**src/rtl/serial_compare.sv**
```systemverilog
// Bit-serial WIDTH-bit magnitude comparator producing registered equal/greater/less flags.
// Define SERIAL_CMP_LSB_FIRST_EN for LSB-first operand streams (default is MSB-first).
module serial_compare #(
    parameter int WIDTH = 8
) (
    input  logic clk,
    input  logic rst,
    input  logic start,
    input  logic bit_valid,
    input  logic a_bit,
    input  logic b_bit,
    output logic busy,
    output logic done,
    output logic esit,
    output logic buyuk,
    output logic kucuk
);

    localparam int CW = $clog2(WIDTH + 1);
    localparam logic [CW-1:0] LAST_IDX = CW'(WIDTH - 1);

    typedef enum logic [1:0] {
        IDLE,
        RUN,
        DONE
    } state_t;

    state_t         state_q, state_d;
    logic [CW-1:0]  cnt_q, cnt_d;
    logic           decided_q, decided_d;
    logic           gt_q, gt_d;
    logic           esit_q, esit_d;
    logic           buyuk_q, buyuk_d;
    logic           kucuk_q, kucuk_d;
    logic           diff;

    assign diff = a_bit ^ b_bit;

    always_comb begin
        state_d   = state_q;
        cnt_d     = cnt_q;
        decided_d = decided_q;
        gt_d      = gt_q;
        esit_d    = esit_q;
        buyuk_d   = buyuk_q;
        kucuk_d   = kucuk_q;

        case (state_q)
            IDLE: begin
                if (start) begin
                    state_d   = RUN;
                    cnt_d     = '0;
                    decided_d = 1'b0;
                    gt_d      = 1'b0;
                end
            end
            RUN: begin
                // start has priority over a bit pair presented in the same cycle
                if (start) begin
                    cnt_d     = '0;
                    decided_d = 1'b0;
                    gt_d      = 1'b0;
                end else if (bit_valid) begin
                    cnt_d = cnt_q + CW'(1);
`ifdef SERIAL_CMP_LSB_FIRST_EN
                    if (diff) begin
`else
                    if (diff && !decided_q) begin
`endif
                        decided_d = 1'b1;
                        gt_d      = a_bit;
                    end
                    // Flags are registered on the way into DONE so they are visible with done
                    if (cnt_q == LAST_IDX) begin
                        state_d = DONE;
                        esit_d  = ~decided_d;
                        buyuk_d = decided_d & gt_d;
                        kucuk_d = decided_d & ~gt_d;
                    end
                end
            end
            DONE: begin
                if (start) begin
                    state_d   = RUN;
                    cnt_d     = '0;
                    decided_d = 1'b0;
                    gt_d      = 1'b0;
                end else begin
                    state_d = IDLE;
                end
            end
            default: state_d = IDLE;
        endcase
    end

    always_ff @(posedge clk) begin
        if (rst) begin
            state_q   <= IDLE;
            cnt_q     <= '0;
            decided_q <= 1'b0;
            gt_q      <= 1'b0;
            esit_q    <= 1'b0;
            buyuk_q   <= 1'b0;
            kucuk_q   <= 1'b0;
        end else begin
            state_q   <= state_d;
            cnt_q     <= cnt_d;
            decided_q <= decided_d;
            gt_q      <= gt_d;
            esit_q    <= esit_d;
            buyuk_q   <= buyuk_d;
            kucuk_q   <= kucuk_d;
        end
    end

    assign busy  = (state_q == RUN);
    assign done  = (state_q == DONE);
    assign esit  = esit_q;
    assign buyuk = buyuk_q;
    assign kucuk = kucuk_q;

endmodule
```
**config.mk**
```make
export PLATFORM = asap7
export DESIGN_NAME = serial_compare
export DESIGN_NICKNAME = d
export VERILOG_FILES = /design/src/rtl/serial_compare.sv
export SDC_FILE = /design/constraint.sdc
export NUM_CORES = 1
export LEC_CHECK = 0
export BUFFER_PORTS_ARGS = -buffer_cell BUFx2_ASAP7_75t_R
export CAP_MARGIN = 10
export CORE_AREA = 3 3 7.7 7.9
export CORNER = BC
export CTS_BUF_LIST = BUFx8_ASAP7_75t_R
export DETAILED_ROUTE_END_ITERATION = 16
export DIE_AREA = 0 0 10.7 10.9
export PLACE_DENSITY = 0.68
export SETUP_SLACK_MARGIN = 40.0
export SYNTH_ARGS = -nofsm -noshare
export SYNTH_HDL_FRONTEND = slang
export SYNTH_SLANG_ARGS = --single-unit
```
**constraint.sdc**
```tcl
# times in ps, capacitances in fF
create_clock -name clk -period 311 [get_ports clk]
set_input_delay 31.1 -clock clk [delete_from_list [all_inputs] [get_ports clk]]
set_output_delay 31.1 -clock clk [all_outputs]
set_load 2 [all_outputs]
```
# [Word level (Yosys, flattened, before mapping)]
# Cells that the tools add are included.
[classes] add_sub_neg=1 eq_ne=9 muxes=25 bitwise_logic=6 n_reduce_logical=8
[op_table] operator="1-bit 2-to-1 mux" n=14
[op_table] operator="4-bit 2-to-1 mux" n=3
[op_table] operator="2-bit 2-to-1 mux" n=4
[op_table] operator="4-bit case mux with 2 select lines" n=1
[op_table] operator="4-bit AND reduction" n=2
[op_table] operator="2-bit inequality test, second input constant" n=3
[op_table] operator="2-bit case mux with 3 select lines" n=1
[op_table] operator="4-bit by 1-bit adder with 4-bit output, second input constant" n=1
[op_table] operator="4-bit by 3-bit == test with 1-bit output, second input constant" n=1
[op_table] operator="2-bit by 1-bit inequality test with 1-bit output, second input constant" n=2
[op_table] operator="1-bit case mux with 2 select lines" n=2
[op_table] operator="3-bit inequality test, second input constant" n=1
[op_table] operator="1-bit NOT" n=3
[op_table] operator="3-bit AND reduction" n=1
[op_table] operator="1-bit bitwise AND" n=2
[op_table] operator="2-bit by 1-bit == test with 1-bit output, second input constant" n=1
[op_table] operator="2-bit == test, second input constant" n=1
[op_table] operator="2-bit logical NOT" n=1
[op_table] operator="2-bit nonzero test" n=1
[op_table] operator="2-bit OR reduction" n=1
[op_table] operator="1-bit logical AND" n=1
[op_table] operator="1-bit logical NOT" n=1
[op_table] operator="1-bit XOR" n=1
[word_totals] register_bits=11 in_bits=6 output_inout_bits=5 word_cells=56

# [Longest topological paths before layout]
# Gate-level depths: netlist of run 1.
[logic_depth] word_depth=9 ltp_mapped=6 depth_no_buf=5

# [Worst setup path after synthesis of run 1]
# OpenSTA, ideal clock, no wires.
[synth_path] path_type="reg-to-reg" from="register cnt_q[1]" to="register buyuk_q, in the netlist buyuk" t_arrival_ps=147.6 required_ps=296.1 setup_slack_ps=148.5 path_stages_with_launch=6 path_buffers=0 cell_sequence="DFFHQNx1 > NOR3x1 > AND5x2 > AND3x1 > AO22x2 > AND2x4"
[synth_between] elab_chain_cells=2
[synth_rtl] item="from (decl)" line_no="29" source="logic [CW-1:0] cnt_q, cnt_d;"
[synth_rtl] item="from (signal assigned)" line_no="107" source="cnt_q <= cnt_d;"
[synth_rtl] item="4-bit by 3-bit == test with 1-bit output" line_no="74" source="if (cnt_q == LAST_IDX) begin"
[synth_rtl] item="4-bit AND reduction (no line)"
[synth_rtl] item="to (signal assigned)" line_no="111" source="buyuk_q <= buyuk_d;"
[synth_rtl] item="to (decl)" line_no="33" source="logic buyuk_q, buyuk_d;"
# Every way passes these cells.
# A chain may end at the register's enable or synchronous reset.

# [Worst setup path in the final report of run 1]
[layout_path] from="register state_q[1]" to="output port done"
[layout_between] elab_chain_cells=1
[layout_rtl] item="from (decl)" line_no="28" source="state_t state_q, state_d;"
[layout_rtl] item="from (signal assigned)" line_no="106" source="state_q <= state_d;"
[layout_rtl] item="2-bit == test" line_no="117" source="assign done = (state_q == DONE);"
[layout_rtl] item="to (decl)" line_no="13" source="output logic done,"
# Every way passes these cells.

==> flow_metrics.py, run 1 <==
metrics = {
    "sta": {
        "rsz0062_at_grt": "false",
        "relSlewSlack_pct": 85.6,
        "finalSetupViolCount": 0,
        "fmax_mhz": 5980,
        "fin_tns_setup_ps": 0,
        "hold_viol": 0,
        "period_share_pct": 53.8,
        "tightest_slew_ps": 46.2,
        "period_minus_slack_ps": 167,
        "finalClockSkew_ps": 0.851,
        "drv_slew": 0,
    },
    "grt": {
        "grt_pass1_vias": 583,
        "grt_pass1_wl_microns": 259,
        "grt_max_degree": 9,
        "grt_overflow": 0,
        "grtUsageTotal_pct": 1.77,
    },
    "finish": {
        "seqCellArea_sq_um": 3.21,
        "multiInputGateArea_sq_um": 4.75,
        "nets": 86,
        "drive_gt1_share_pct": 39.2,
        "syn2layout_area_growth_pct": 23.1,
        "filler_cell_count": 106,
        "fin_cells": 113,
        "antenna_cells": 0,
    },
    "setup_path": {
        "cpPeakStageDelay_ps": 54,
        "cp_max_fo": 8,
        "worstPathRequired_ps": 280,
        "cpMaxStageDelayCell": "DFFHQNx1",
        "start_kind": "register",
        "critPathTopFamily": "flip-flops",
        "path_cells": "INVx1, AND2x2, BUFx2",
        "crit_buf_inv": 2,
        "worstSetupPathType": "register to primary output",
        "cp-end-kind": "primary output",
        "arrival_ps": 136,
    },
    "synthesis": {
        "synth_area_leaders": "DFFHQNx1 37%, AOI21x1 6.7%, OA21x2 5.8%",
        "syn_inst": 68,
        "yosysWarnings": 1,
        "yosysTopAreaCell": "DFFHQNx1",
        "yosys_register_bits": 11,
        "synth_cell_types": 25,
        "seq_area_frac_synth_pct": 36.6,
        "syn_area_per_cell_sq_um": 0.129,
        "synth.top_cell.area_share_pct": 36.6,
        "synth_nets": 74,
        "syn_area_sq_um": 8.76,
    },
    "power": {
        "p_per_area_nw_per_um2": 12500,
        "ir_worst_vdd_mv": 3.79,
        "p_leak_nw": 6.26,
        "finalPower_uw": 135,
    },
    "placed_design": {
        "gp_congestion": 0.475,
        "port_buffers": 10,
        "placed_cells": 109,
        "place_hpwl_microns": 127,
    },
    "clock_network": {
        "cts_buffer_depth": 2,
        "root_buffer": "BUFx8",
        "cts.sink_count": 11,
        "htree_num_levels": 1,
        "post_cts.repair.setup_buffers": 0,
        "tritoncts": "done",
        "clk_pin_slew_ps": 9,
        "clk_latency_ps": 32,
        "cts_buffers": 3,
        "hold_buffers": 0,
        "cts-resized-gates": 0,
    },
    "floorplan": {
        "rows": 17,
        "die_w_microns": 10.7,
        "die_h_microns": 10.9,
        "core_sq_um": 21.3,
        "dieArea_sq_um": 117,
        "top_level_ports": 11,
        "start_util_pct": 41.1,
    },
    "routing": {
        "postRouteAntennaNets": 0,
        "wl_per_cell_microns": 1.37,
        "dr_total_vias": 553,
        "drt_first_pass_iters": 2,
        "drcViolationCount": 0,
        "drtIter0Drc": 14,
        "routed_wl_microns": 155,
        "avgViaCountPerCell": 4.89,
    },
    "outcome": {
        "status": "finished, final reports clean",
    },
    "job": {
        "max-cap-violations": 0,
    },
    "worst_hold_path": {
        "hp-class": "primary input to register",
    },
}
[per-layer routing]
layer	track usage [%]	vias up	routed length (microns)
M5	1.22	0	15
M3	2.99	16	67
M2	3.35	276	59
M7	0	-	0
M4	1.23	12	12
M1	-	249	-
M6	0	0	0
[state kept, by name, summed over array words and instances, names as in the netlist]
register   flops
buyuk          1
cnt_q          4
decided_q      1
esit           1
gt_q           1
kucuk          1
state_q        2
[placed cells by master (no fill, tap or decap), drive strengths merged]
| master | synthesis | routed |
|---|---|---|
| XNOR2 | 1 | 1 |
| AND3 | 5 | 5 |
| AO22 | 1 | 1 |
| NOR2 | 1 | 1 |
| OAI21 | 1 | 1 |
| OR3 | 2 | 2 |
| AND2 | 6 | 6 |
| INV | 12 | 13 |
| NOR3 | 1 | 1 |
| BUF | 3 | 13 |
| OAI22 | 1 | 1 |
| AND4 | 1 | 1 |
| AND5 | 1 | 1 |
| AOI211 | 2 | 2 |
| OR4 | 1 | 1 |
| NAND2 | 5 | 5 |
| OA21 | 5 | 5 |
| AO21 | 2 | 2 |
| AOI21 | 5 | 5 |
| DFFHQN | 11 | 11 |
| AO32 | 1 | 1 |
[final timing paths]
check | end | depth (start not counted) | start | slack (ps)
worst max-delay path | done | 3 | state_q[1] | 144
worst min-delay path | state_q[0] | 2 | rst | 13
worst max register to register | buyuk | 5 | cnt_q[1] | 147
worst min register to register | esit | 1 | esit | 42
[Yosys cell counts]
cell,n
AO32x1,1
NOR2x1,1
NAND2x1,5
DFFHQNx1,11
AND5x2,1
AOI211x1,2
AOI21x1,5
AND3x1,5
OA21x2,5
AND2x2,5
OAI21x1,1
BUFx2,2
OR3x4,1
AO21x1,2
AND4x2,1
XNOR2x2,1
NOR3x1,1
AO22x2,1
OAI22x1,1
BUFx4f,1
INVx1,11
OR4x2,1
AND2x4,1
OR3x1,1
INVx2,1
[per-stage QoR]
| step | setup WS (ps) | utilization [%] | cell area (sq um) | hold slack (ps) |
|---|---|---|---|---|
| 2_1_floorplan | 149 | - | 8.76 | 34.0 |
| 5_1_grt | 139 | 50.6 | 10.8 | 13.9 |
| 4_1_cts | 143 | 50.6 | 10.8 | 13.4 |
| 6_report | 144 | 50.6 | 10.8 | 13.3 |
| 3_5_place_dp | 144 | 47.9 | 10.2 | 41.6 |
| 3_3_place_gp | 145 | 47.9 | 10.2 | 41.1 |
[final cells by class]
| class | count | area share [%] |
|---|---|---|
| Clock inverter | 1 | 0.405 |
| Timing Repair Buffer | 10 | 6.76 |
| Tap cell | 34 | 9.19 |
| Clock buffer | 3 | 4.86 |
| Inverter | 12 | 5.00 |
| Sequential cell | 11 | 29.7 |
| Multi-Input combinational cell | 42 | 44.1 |
[cells by family after synthesis]
logic type | synth area share, %
and+or+nand+nor | 28.0
AOI/OAI and AO/OA | 24.5
buffers and inverters | 9.15
DFF | 36.6
xor gates and xnor gates | 1.83
[where the power goes]
part | switching, mW | internal [mW] | total [mW]
logic | 0.00791 | 0.00665 | 0.0146
registers | 0.00144 | 0.0548 | 0.0562
clock network | 0.0201 | 0.0443 | 0.0644
Note: power is estimated with default switching activity, not from simulation.
==> run 2: changes to the inputs <==
Clock period 311 ps to 160 ps, I/O delays scaled along.
==> flow_metrics.py, run 2 (synthesis gave the netlist of run 1 again) <==
metrics = {
    "sta": {
        "finalSetupViolCount": 0,
        "fmax_mhz": 6790,
        "period_share_pct": 92.0,
        "rsz0062_at_grt": "true",
        "hold_viol": 0,
        "tightest_slew_ps": 39.9,
        "setup_ws_ps": 12.8,
        "relSlewSlack_pct": 87.5,
        "period_minus_slack_ps": 147,
        "finalClockSkew_ps": 1.35,
        "drv_slew": 0,
        "fin_tns_setup_ps": 0,
    },
    "setup_path": {
        "worstSetupPathType": "register to register",
        "arrival_ps": 172,
        "start_kind": "register",
        "worstPathRequired_ps": 185,
        "r2r_slack_ps": 13,
        "startpoint": "cnt_q[2]",
        "cp-end-kind": "register",
        "reg2reg_from": "cnt_q[2]",
        "cp_max_fo": 3,
    },
    "power": {
        "switching_share_pct": 23.4,
        "p_per_area_nw_per_um2": 22200,
        "finalPower_uw": 278,
        "p_comb_share_pct": 13.9,
        "ir_worst_vdd_mv": 6.37,
        "power_frac_clock_pct": 47.2,
        "p_sw_uw": 65.1,
        "p_int_uw": 213,
        "p_leak_nw": 8.57,
        "seqPwrFrac_pct": 38.9,
    },
    "routing": {
        "drcViolationCount": 0,
        "avgViaCountPerCell": 5.29,
        "dr_total_vias": 682,
        "wl_m2_microns": 70,
        "m4_length_microns": 19,
        "dr.max_layer_used": "M5",
        "routed_wl_microns": 192,
        "postRouteAntennaNets": 0,
        "wl_m3_microns": 88,
        "drtIter0Drc": 6,
        "wl_per_cell_microns": 1.49,
        "drt_first_pass_iters": 2,
    },
    "floorplan": {
        "start_util_pct": 41.1,
        "die_w_microns": 10.7,
        "core_sq_um": 21.3,
        "dieArea_sq_um": 117,
        "rows": 17,
        "top_level_ports": 11,
        "die_h_microns": 10.9,
    },
    "outcome": {
        "status": "finished, final reports clean",
    },
    "clock_network": {
        "clk_latency_ps": 33,
        "tritoncts": "done",
        "htree_num_levels": 1,
        "cts_buffers": 3,
        "clk_pin_slew_ps": 10,
        "cts.sink_count": 11,
        "cts_buffer_depth": 2,
        "root_buffer": "BUFx8",
    },
    "finish": {
        "antenna_cells": 0,
        "nets": 102,
        "layout_common_cells": "12 x BUFx3, 11 x INVx1, 10 x DFFHQNx1, 10 x BUFx2",
        "stdcell_area_sq_um": 12.5,
        "post-route-util_pct": 58.8,
        "top_register": "cnt_q",
        "filler_cell_count": 118,
        "reg.largest.list": "cnt_q: 4 flops, state_q: 2 flops",
        "syn2layout_area_growth_pct": 42.9,
        "largest_reg_flops": 4,
        "layout_commonest_cell": "BUFx3",
        "drive_gt1_share_pct": 51.6,
    },
    "grt": {
        "grtUsageTotal_pct": 2.08,
        "grt_pass1_wl_microns": 300,
        "grt_overflow": 0,
        "grt_pass1_vias": 638,
        "grt_max_degree": 8,
    },
    "placed_design": {
        "post-place-ws_ps": 8.48,
        "place_hpwl_microns": 148,
        "port_buffers": 10,
        "placed_area_sq_um": 10.8,
        "gp_congestion": 0.457,
    },
    "worst_hold_path": {
        "hp-class": "primary input to register",
        "hp-start": "start",
    },
    "job": {
        "max-cap-violations": 0,
    },
}
run 2: cell types whose count changed in the layout (fill, tap and decap cells not counted):
cell      previous run  this run
AND2x4               1         2
INVx1               12        11
DFFHQNx2             0         1
BUFx3                0        12
INVx3                0         1
BUFx6f               0         4
AND2x2               5         4
DFFHQNx1            11        10
run 2: area by class of cell:
| class | count | area (sq um) | area share, % |
|---|---|---|---|
| clock inverters | 1 | 0.0583 | 0.466 |
| inverters | 12 | 0.554 | 4.42 |
| repair buffers | 26 | 2.36 | 18.9 |
| clock buffers | 3 | 0.525 | 4.19 |
| well taps | 34 | 0.991 | 7.92 |
| multi-input cells | 42 | 4.81 | 38.4 |
| flip-flops and latches | 11 | 3.22 | 25.7 |
run 2: per-layer routing:
metal	track usage [%]	up-vias
M1	-	281
M2	3.83	363
M3	3.78	28
M4	1.44	10
M5	1.19	0
M6	0	0
M7	0	-
run 2: worst max-delay path: stages, from the launching register on:
cell and delay, ps:
DFFHQNx1 40, NOR3x1 15, AND5x2 32, AND3x1 21, AO22x2 17, AND2x4 13
run 2: power by group through the flow:
stage | combinational [mW] | clock [mW] | sequential (mW)
after detailed placement | 0.0328 | 0 | 0.111
after CTS | 0.0376 | 0.131 | 0.108
after global routing | 0.0403 | 0.137 | 0.108
after global placement | 0.0326 | 0 | 0.111
after floorplan | 0.0236 | 0 | 0.112
final | 0.0386 | 0.131 | 0.108
run 2: through the flow:
stage	instances	hold slack [ps]
finish	129	3.83
global route	129	3.77
CTS	126	3.38
detailed placement	115	31.6
global placement	115	31.4
floorplan	68	20.4
run 2: final timing paths:
kind | to | cells after the start
worst max register to register | buyuk | 5
worst min register to register | esit | 1
worst min-delay path | state_q[0] | 3
worst max-delay path | buyuk | 5
run 2: timing repair:
action,in CTS,in global routing
setup buffers,6,3
gates resized for setup,10,0
pin swaps,9,9
endpoints found under the setup margin,13,13
hold buffers,1,0
endpoints found under the hold margin,4,0
==> run 3: changes to the inputs <==
Clock period 160 ps to 185 ps, I/O delays scaled along.
==> flow_metrics.py, run 3 (synthesis gave the netlist of run 1 again) <==
metrics = {
    "finish": {
        "drive_gt1_share_pct": 48.3,
        "antenna_cells": 0,
        "largest_reg_flops": 4,
        "top_register": "cnt_q",
        "syn2layout_area_growth_pct": 31.4,
        "filler_cell_count": 127,
        "reg.largest.list": "cnt_q: 4 flops, state_q: 2 flops",
        "nets": 94,
        "post-route-util_pct": 54.0,
        "layout_common_cells": "11 x INVx1, 11 x BUFx2, 9 x DFFHQNx1",
    },
    "clock_network": {
        "cts_buffer_depth": 2,
        "tritoncts": "done",
        "htree_num_levels": 1,
        "cts.sink_count": 11,
        "clk_latency_ps": 32,
        "clk_pin_slew_ps": 9,
        "root_buffer": "BUFx8",
        "cts_buffers": 3,
    },
    "routing": {
        "avgViaCountPerCell": 5.00,
        "wl_per_cell_microns": 1.38,
        "routed_wl_microns": 167,
        "postRouteAntennaNets": 0,
        "drt_first_pass_iters": 2,
        "drcViolationCount": 0,
        "drtIter0Drc": 6,
        "dr_total_vias": 605,
    },
    "setup_path": {
        "cp-end-kind": "register",
        "r2r_slack_ps": 34,
        "cp_max_fo": 6,
        "start_kind": "register",
        "cpMaxStageDelayCell": "DFFHQNx2",
        "cpPeakStageDelay_ps": 45,
        "crit_buf_inv": 1,
        "startpoint": "state_q[0]",
        "worstPathRequired_ps": 210,
        "reg2reg_from": "state_q[0]",
        "critPathTopFamily": "simple AND/OR/NAND/NOR gates",
        "r2r_cells": 5,
        "path_cells": "INVx2, AND5x2, AND3x1, AO22x2, AND2x4",
        "arrival_ps": 176,
        "worstSetupPathType": "register to register",
        "r2r_end": "buyuk",
    },
    "power": {
        "ir_worst_vdd_mv": 6.78,
        "switching_share_pct": 21.9,
        "p_int_uw": 181,
        "p_per_area_nw_per_um2": 20100,
        "p_leak_nw": 7.19,
        "p_sw_uw": 50.6,
        "power_frac_clock_pct": 46.8,
        "p_comb_share_pct": 12.7,
        "seqPwrFrac_pct": 40.5,
    },
    "sta": {
        "fmax_mhz": 6620,
        "relSlewSlack_pct": 87.2,
        "period_share_pct": 81.6,
        "tightest_slew_ps": 40.8,
        "period_minus_slack_ps": 151,
        "drv_slew": 0,
        "rsz0062_at_grt": "true",
        "finalClockSkew_ps": 1.06,
        "fin_tns_setup_ps": 0,
        "fin_hold_ws_ps": 7.82,
        "finalSetupViolCount": 0,
        "hold_viol": 0,
    },
    "grt": {
        "grt_pass1_wl_microns": 267,
        "grt_pass1_vias": 612,
        "grt_overflow": 0,
        "grt_max_degree": 7,
        "grtUsageTotal_pct": 1.85,
    },
    "floorplan": {
        "dieArea_sq_um": 117,
        "rows": 17,
        "die_h_microns": 10.9,
        "core_sq_um": 21.3,
        "die_w_microns": 10.7,
        "start_util_pct": 41.1,
        "top_level_ports": 11,
    },
    "worst_hold_path": {
        "hp-class": "primary input to register",
        "min_to": "state_q[0]",
        "hp-start": "start",
        "worstHoldPathCells": 3,
    },
    "placed_design": {
        "gp_congestion": 0.445,
        "place_hpwl_microns": 134,
        "port_buffers": 10,
    },
    "job": {
        "max-cap-violations": 0,
    },
    "outcome": {
        "status": "finished, final reports clean",
    },
}
-- run 3: cell types whose count changed in the layout (fill, tap and decap cells not counted) --
cell      previous run  this run
BUFx6f               4         0
AND2x2               4         5
BUFx3               12         7
INVx3                1         0
BUFx2               10        11
AND2x4               2         1
DFFHQNx2             1         2
INVx2                1         2
DFFHQNx1            10         9
-- run 3: stage by stage --
| step | total power [mW] | instance area (sq um) | setup slack [ps] | cells |
|---|---|---|---|---|
| after floorplan | 0.117 | 8.81 | 26.1 | 68 |
| after global placement | 0.121 | 10.2 | 23.0 | 109 |
| after detailed placement | 0.122 | 10.2 | 20.5 | 109 |
| after CTS | 0.233 | 11.5 | 34.2 | 121 |
| after global routing | 0.239 | 11.5 | 31.6 | 121 |
| final | 0.232 | 11.5 | 34.0 | 121 |
-- run 3: tightest hold or removal path: cells and delay by family --
| family | cells | cell delay [ps] |
|---|---|---|
| simple gates | 1 | 9 |
| buf+inv | 1 | 13 |
| compound gates | 1 | 7 |
-- run 3: area by class of cell --
| cell class | count | area [sq um] | area share [%] |
|---|---|---|---|
| well taps | 34 | 0.991 | 8.61 |
| flip-flops and latches | 11 | 3.24 | 28.1 |
| multi-input cells | 42 | 4.75 | 41.3 |
| inverters | 12 | 0.554 | 4.81 |
| clock inverters | 1 | 0.0437 | 0.380 |
| clock buffers | 3 | 0.525 | 4.56 |
| repair buffers | 18 | 1.41 | 12.3 |
-- run 3: how the worst max path moves through the flow --
stage / slack, ps / cells past startpoint / endpoint
6_report: 34 / 5 / buyuk
3_3_place_gp: 23 / 5 / buyuk
5_1_grt: 32 / 5 / buyuk
3_5_place_dp: 20 / 5 / buyuk
2_1_floorplan: 26 / 6 / cnt_q[1]
4_1_cts: 34 / 5 / buyuk
-- run 3: power groups by stage --
stage | Combinational [mW] | Clock (mW) | Sequential [mW]
final | 0.0295 | 0.108 | 0.0938
after global routing | 0.0306 | 0.114 | 0.0937
after CTS | 0.0295 | 0.110 | 0.0938
after detailed placement | 0.0247 | 0 | 0.0970
after global placement | 0.0245 | 0 | 0.0969
after floorplan | 0.0204 | 0 | 0.0968
-- run 3: per-layer routing --
metal  vias up  wire (microns)  track usage (%)
M1         265               -                -
M2         308              60             3.47
M3          23              73             3.02
M4           9              17             1.44
M5           0              15             1.32
M6           0               0                0
M7           -               0                0
-- run 3: what timing repair did --
action                     4_1_cts  5_1_grt
hold endpoints to repair         1        0
gates resized for setup          1        1
pin swaps                        3        1
setup endpoints to repair        7        4
hold buffers                     1        0
setup buffers                    7        0
